[src/rtl/tx_frame_scheduler.sv]
// rtl/tx_frame_scheduler.sv - round-robin scheduler sharing one frame transmitter among NUM_REQ sources
// Optional WAIT_DONE abort watchdog with timeout_err output: define TX_SCHED_WATCHDOG_EN.

module tx_frame_scheduler #(
    parameter int NUM_REQ        = 4,
    parameter int DATA_W         = 32,
    parameter int IFG_CYCLES     = 12,
    parameter int TIMEOUT_CYCLES = 1024
) (
    input  logic                      clk,
    input  logic                      rst,
    input  logic [NUM_REQ-1:0]        req,
    input  logic [NUM_REQ*DATA_W-1:0] req_data,
    output logic [NUM_REQ-1:0]        ack,
    output logic [NUM_REQ-1:0]        grant,
    output logic [DATA_W-1:0]         tx_data,
    output logic                      tx_en,
    input  logic                      tx_done,
    output logic                      busy,
`ifdef TX_SCHED_WATCHDOG_EN
    output logic                      timeout_err,
`endif
    output logic [15:0]               frame_cnt
);

    localparam int PTR_W = (NUM_REQ > 1) ? $clog2(NUM_REQ) : 1;
    localparam int IFG_W = (IFG_CYCLES > 1) ? $clog2(IFG_CYCLES + 1) : 1;
    localparam logic [IFG_W-1:0]   IFG_LOAD = IFG_W'(IFG_CYCLES);
    localparam logic [NUM_REQ-1:0] ONE_HOT0 = {{(NUM_REQ-1){1'b0}}, 1'b1};

    typedef enum logic [1:0] {IDLE, START, WAIT_DONE, IFG} state_t;

    state_t            state, state_next;
    logic [PTR_W-1:0]  ptr, win, ptr_next;
    logic [DATA_W-1:0] sel_data;
    logic [IFG_W-1:0]  ifg_cnt;
    logic              wd_expire;
    logic              frame_end;

    // First requester at or above ptr, wrapping around.
    always_comb begin
        int               idx;
        logic             found;
        logic [PTR_W-1:0] idx_p;
        win   = ptr;
        found = 1'b0;
        idx   = 0;
        idx_p = '0;
        for (int i = 0; i < NUM_REQ; i++) begin
            idx = int'(ptr) + i;
            if (idx >= NUM_REQ) idx = idx - NUM_REQ;
            idx_p = PTR_W'(idx);
            if (!found && req[idx_p]) begin
                found = 1'b1;
                win   = idx_p;
            end
        end
    end

    assign ptr_next = (int'(win) == NUM_REQ - 1) ? '0 : win + 1'b1;

    always_comb begin
        sel_data = '0;
        for (int i = 0; i < NUM_REQ; i++) begin
            if (win == PTR_W'(i)) sel_data = req_data[i*DATA_W +: DATA_W];
        end
    end

`ifdef TX_SCHED_WATCHDOG_EN
    localparam int WD_W = $clog2(TIMEOUT_CYCLES + 1);
    localparam logic [WD_W-1:0] WD_LAST = WD_W'(TIMEOUT_CYCLES - 1);

    logic [WD_W-1:0] wd_cnt;

    assign wd_expire = (state == WAIT_DONE) && !tx_done && (wd_cnt == WD_LAST);

    always_ff @(posedge clk or posedge rst) begin
        if (rst) begin
            wd_cnt <= '0;
        end else if (state == WAIT_DONE) begin
            wd_cnt <= wd_cnt + 1'b1;
        end else begin
            wd_cnt <= '0;
        end
    end
`else
    assign wd_expire = 1'b0;
`endif

    assign frame_end = (state == WAIT_DONE) && (tx_done || wd_expire);
    assign busy      = (state != IDLE);

    always_ff @(posedge clk or posedge rst) begin
        if (rst) begin
            state <= IDLE;
        end else begin
            state <= state_next;
        end
    end

    always_comb begin
        state_next = state;
        case (state)
            IDLE:      if (|req) state_next = START;
            START:     state_next = WAIT_DONE;
            WAIT_DONE: if (frame_end) state_next = (IFG_CYCLES == 0) ? IDLE : IFG;
            IFG:       if (ifg_cnt <= IFG_W'(1)) state_next = IDLE;
            default:   state_next = IDLE;
        endcase
    end

    // tx_en is registered from START so the start pulse trails grant by one cycle.
    always_ff @(posedge clk or posedge rst) begin
        if (rst) begin
            ptr         <= '0;
            grant       <= '0;
            tx_data     <= '0;
            tx_en       <= 1'b0;
            ack         <= '0;
            frame_cnt   <= '0;
            ifg_cnt     <= '0;
`ifdef TX_SCHED_WATCHDOG_EN
            timeout_err <= 1'b0;
`endif
        end else begin
            tx_en <= (state == START);
            ack   <= '0;
`ifdef TX_SCHED_WATCHDOG_EN
            timeout_err <= 1'b0;
`endif
            case (state)
                IDLE: begin
                    if (|req) begin
                        grant   <= ONE_HOT0 << win;
                        tx_data <= sel_data;
                        ptr     <= ptr_next;
                    end
                end
                WAIT_DONE: begin
                    if (tx_done) begin
                        ack       <= grant;
                        grant     <= '0;
                        frame_cnt <= frame_cnt + 16'd1;
                        ifg_cnt   <= IFG_LOAD;
                    end
`ifdef TX_SCHED_WATCHDOG_EN
                    else if (wd_expire) begin
                        grant       <= '0;
                        timeout_err <= 1'b1;
                        ifg_cnt     <= IFG_LOAD;
                    end
`endif
                end
                IFG: ifg_cnt <= ifg_cnt - 1'b1;
                default: ;
            endcase
        end
    end

endmodule

[config.mk]
export PLATFORM = ihp-sg13g2
export DESIGN_NAME = tx_frame_scheduler
export DESIGN_NICKNAME = d
export VERILOG_FILES = /design/src/rtl/tx_frame_scheduler.sv
export SDC_FILE = /design/constraint.sdc
export NUM_CORES = 1
export LEC_CHECK = 0
export ABC_AREA = 1
export BUFFER_PORTS_ARGS = -buffer_cell sg13g2_buf_2
export CAP_MARGIN = 10
export CORE_ASPECT_RATIO = 0.9
export CORE_MARGIN = 18
export CORE_UTILIZATION = 55
export DETAILED_ROUTE_END_ITERATION = 12
export PLACE_DENSITY = 0.95
export SLEW_MARGIN = 15
export SYNTH_ARGS = -nofsm -noshare
export SYNTH_HDL_FRONTEND = slang
export SYNTH_SLANG_ARGS = --single-unit
[constraint.sdc]
create_clock -name clk -period 2.95 [get_ports clk]
set_input_delay 0.1475 -clock clk [delete_from_list [all_inputs] [get_ports clk]]
set_output_delay 0.1475 -clock clk [all_outputs]
set_load 0.01 [all_outputs]
Word level (Yosys, flattened, before mapping)
Cells that the tools add are included.
- memories: 0
- bits in read-only memories: 0
- bits in writable memories: 0
- bits in latches: 0
- logic and storage cells: 92
- bits in registers: 65
- bitwise gates (word level): 0
- reductions and logical operators: 18
- shifts and indexed selects: 1
- magnitude comparators: 9
- equal/unequal tests: 11
- divide/modulo/power cells: 0
- multipliers: 0
- multiplexer cells: 35
- add/subtract/negate cells: 10
- operators by type and width (kind ; count):
    $mux W32 ; 4
    $mux W2 ; 12
    $mux W4 ; 5
    $add A16 B1 Y16 const B ; 1
    $pmux W4 S2 ; 2
    $lt A2 B3 Y1 const B ; 4
    $ge A3 B3 Y1 const B ; 3
    $bmux W1 S2 ; 4
    $eq A2 B2 Y1 const B ; 4
    $ne A2 B2 Y1 const B ; 4
    $pmux W2 S4 ; 1
    $sub A2 B1 Y2 const B ; 4
    $mux W1 ; 7
    $add A2 B2 Y3 const B ; 2
    $eq A2 B1 Y1 const B ; 3
    $reduce_and A2 Y1 ; 3
    $reduce_and A3 Y1 ; 2
    $reduce_bool A2 Y1 ; 3
    $le A4 B1 Y1 const B ; 1
    $logic_and A1 B1 Y1 ; 4
    $logic_not A2 Y1 ; 2
    $reduce_or A4 Y1 ; 1
    $shl A1 B2 Y4 const A ; 1
    $sub A4 B1 Y4 const B ; 1
    4 further kinds ; 6

Logic depth before layout (Yosys ltp)
- depth in word-level cells: 19
- depth in mapped cells: 20
- depth with buffers taken out: 17

Worst setup path after synthesis
No wires, ideal clock.
- kind: register to register
- from: register ptr[0]
- to: register tx_data[30]
- path buffers: 4
- library setup time: 118 ps
- period minus slack after synthesis: 1419 ps
- cell stages (with the launch flop): 18
- path slack: 1531 ps
- data arrival time: 1301 ps
- cells stage by stage: dfrbpq_1 -> buf_16 -> xor2_1 -> nand2_2 -> nand2_2 -> nand2_2 -> nor2b_1 -> nor2_2 -> nand2_1 -> nand2_2 -> nand2_2 -> buf_8 -> nor2_2 -> buf_8 -> buf_16 -> a21oi_2 -> nor2b_2 -> nor2b_2
- word-level cells in the longest chain between the ends: 19
- elaborated cells between the ends (all ways): 44
- those cells by class: 7 x add/sub; 4 x order compare; 3 x eq/ne; 23 x mux; 7 x reduce/logical
- RTL lines (item ; RTL line ; RTL):
    start, declared ; 34 ; logic [PTR_W-1:0] ptr, win, ptr_next;
    start signal, assigned ; 136 ; ptr <= ptr_next;
    branches (longest 13 deep; another with $add A2 B1 Y3) ; - ;
    $mux W2 * ; 53 ; if (!found && req[idx_p]) begin
    $logic_not A2 Y1 ; 65 ; if (win == PTR_W'(i)) sel_data = req_data[i*DATA_W +: DATA_W];
    $mux W32 (3 in a row) ; 65 ;
    $mux W32 * ; 65 ;
    end signal, assigned ; 135 ; tx_data <= sel_data;
    end, declared ; 16 ; output logic [DATA_W-1:0] tx_data,
Every way passes the cells marked *. The select of a mux whose other input is x is not followed.
A chain may end at the register's enable or synchronous reset.

Worst setup path in the final report
- from: register ptr[0]
- to: register tx_data[11]
The elaborated chain is that of the path after synthesis.

==> flow_summary.toml <==
[outcome]
status = "finished, violations left"
violations = "fanout limit"

[critical_path]
endpoint_kind = "flip-flop"
max_stage_delay_ps = 250
crit_start = "ptr[0]"
cp_cell_sequence = "buf_1 -> xnor2_1 -> nand2_1 -> nand2_2 -> nand2_2 -> nor2b_1 -> nor2_2 -> nand2_1 -> nand2_2 -> nand2_2 -> buf_1 -> buf_1 -> buf_1 -> nand3_1 -> nand3_1 -> nor2b_2 -> nor2b_1"
arrival_ps = 2380
timing.rr.start = "ptr[0]"
critPathSlowestCell = "dfrbpq_1"
reg2reg_depth = 17
cp_max_fo = 8
worstPathRequired_ps = 3150
worstSetupPathType = "flip-flop to flip-flop"
critPathLaunchType = "flip-flop"

[die]
initial_core_util_pct = 56.4
die_w_um = 160
placementRows = 29
design.die.area_um2 = 23700
core_area_um2 = 13600
tap_cells = 0
die_height_um = 148
io-pin-count = 193

[grt]
grt_pass1_wl_um = 30200
grtUsageTotal_pct = 11.3
antenna_found_initial = 0
first_global_vias = 4358
grt-ovfl-total = 0
grt_max_degree = 17

[timing]
setup_viol = 0
finalSetupTns_ps = 0
slew_headroom_pct = 89.6
finalClockSkew_ps = 4.81
min_period_over_period_pct = 73.6
worstMarginPinSlew_ps = 261
hold_viol = 0
rsz0062_at_grt = "no"
drv_fanout = 1
period_needed_ps = 2170
layout_setup_ws_ps = 779
maxSlewViolCount = 0
fmax_mhz = 461

[clock_network]
cts_tree = "done"
cts_buffers = 17
cts_resized = 0
clockBufferDepth = 2
cts_setup_buffers = 0
clock_latency_ps = 330
clock-sinks = 65
path_clk_slew_ps = 30
cts_root_buf = "buf_4"
cts_htree_levels = 4
cts_hold_buf = 0

[drt]
antenna_left = 0
wl_per_cell_um = 26.6
routed_wl_um = 20000
drc_errors = 0
wl_metal2_um = 10100
avgViaCountPerCell = 5.76
drt_pre_antenna_iters = 4
routed-wl-metal4_um = 1180
vias = 4325
drt-initial-drc-count = 347
wl_metal3_um = 8680

[power]
power.density_nw_per_um2 = 528
irDropWorstVdd_v = 0.00876
power_mw = 5.13
p_leak_nw = 316

[synth]
synth_fp_nets = 647
yosysWarnings = 1
yosys.cell_types.count = 29
synth_ff_type = "dfrbpq_1"
seq_area_frac_synth_pct = 41.6
yosysMostFrequentCell = "nand3_1"
synth_xor_area_share_pct = 2.65
synth_common_cells = "118 x nand3_1, 65 x dfrbpq_1, 50 x nor2b_1, 42 x nand2_1, 33 x nor2b_2"
yosys-top-cells-area = "dfrbpq_1 42%, nand3_1 14%, nor2b_1 5.9%"
syn_inst = 512
synthSimpleGateAreaFrac_pct = 41.4
synth-seq-cells = 65
avgSynthCellArea_um2 = 15.0
synth_comb_area_leader = "simple AND/OR/NAND/NOR gates"
synth-compound-area-share_pct = 6.45
synth_mux_area_share_pct = 0
syn_area_um2 = 7650
yosys.area.top_type = "dfrbpq_1"
yosys.area.top_type_share_pct = 41.6

[layout]
fillerInstances = 640
antenna_cells = 0
final_nets = 873
layout.cells.non_filler = 751
synthToLayoutAreaGrowth_pct = 26.9
drive_above_1_share_pct = 39.9
final_util_pct = 71.6

[job]
max_cap_viol_count = 0

[placed_design]
placed_cells = 719
hpwl_um = 16700
dp_slack_ps = 836
portBuffers = 192
gp_congestion = 0.623

[worst_hold_path]
worstHoldStart = "req_data[126]"
hp-class = "input port to flip-flop"
holdPathStages = 5
-- worst max-delay path, delay by kind of cell, from the launching register on --
family	cells	cell delay, ps
AND/OR/NAND/NOR	12	890
buffers and inverters	4	740
flip-flops	1	250
XOR/XNOR	1	150
-- through the flow --
step	area, um2	hold WS (ps)
2_1_floorplan	7650	272
3_3_place_gp	9240	269
3_5_place_dp	9240	283
4_1_cts	9720	73.3
5_1_grt	9720	73.8
6_report	9720	87.3
-- path summary, 6_finish.rpt --
check | to | slack, ps
max | tx_data[11] | 780
min | tx_data[30] | 90
max reg2reg | tx_data[11] | 780
min reg2reg | frame_cnt[14] | 290
max in group asynchronous | tx_data[19] | 2050
min in group asynchronous | tx_data[6] | 150
-- cell usage in the layout, fill, tap and decap left out --
master / count
inv_8: 1
nor4_1: 1
xor2_1: 7
xnor2_1: 7
nand2_2: 32
nor3_1: 3
nor2b_1: 50
buf_4: 1
a21oi_2: 15
a21o_1: 1
nor2b_2: 33
inv_1: 32
a21oi_1: 18
o21ai_1: 11
nand2_1: 42
nor2_2: 8
dfrbpq_1: 65
buf_2: 192
nand3b_1: 1
buf_1: 45
inv_2: 2
nand4_1: 1
nand3_1: 118
buf_8: 16
nor2_1: 14
or3_1: 1
and2_1: 2
nand2b_1: 32
-- flip-flops by register name (all words and copies together) (netlist names) --
register and count:
tx_data 32, frame_cnt 16, ack 4, grant 4
ifg_cnt 4, ptr 2, state 2, tx_en 1
-- layer usage --
metal | track usage, % | vias to the layer above | share of wire (%)
Metal2 | 29.8 | 1919 | 51
Metal3 | 17.0 | 201 | 43
Metal5 | 0 | - | 0.090
Metal1 | - | 2203 | -
Metal4 | 0.314 | 2 | 5.9
-- logic make-up (layout without fill, tap and decap cells) --
family | after synthesis | in the layout
AOI/OAI and AO/OA | 45 | 45
buffers and inverters | 50 | 289
DFF | 65 | 65
and+or+nand+nor | 338 | 338
xor gates and xnor gates | 14 | 14
-- power by group --
part	internal, mW	total [mW]	switching (mW)
logic	1.04	2.63	1.59
clock network	0.423	0.688	0.265
registers	1.67	1.82	0.150
-- final cells by class --
type | instances | area (um2) | share of cell area [%]
clock buffers | 17 | 392 | 4.03
clock inverters | 15 | 81.6 | 0.840
inverters | 20 | 125 | 1.29
multi-input cells | 397 | 3860 | 39.8
flip-flops and latches | 65 | 3180 | 32.8
repair buffers | 237 | 2070 | 21.3
(Power assumes the default switching activity.)
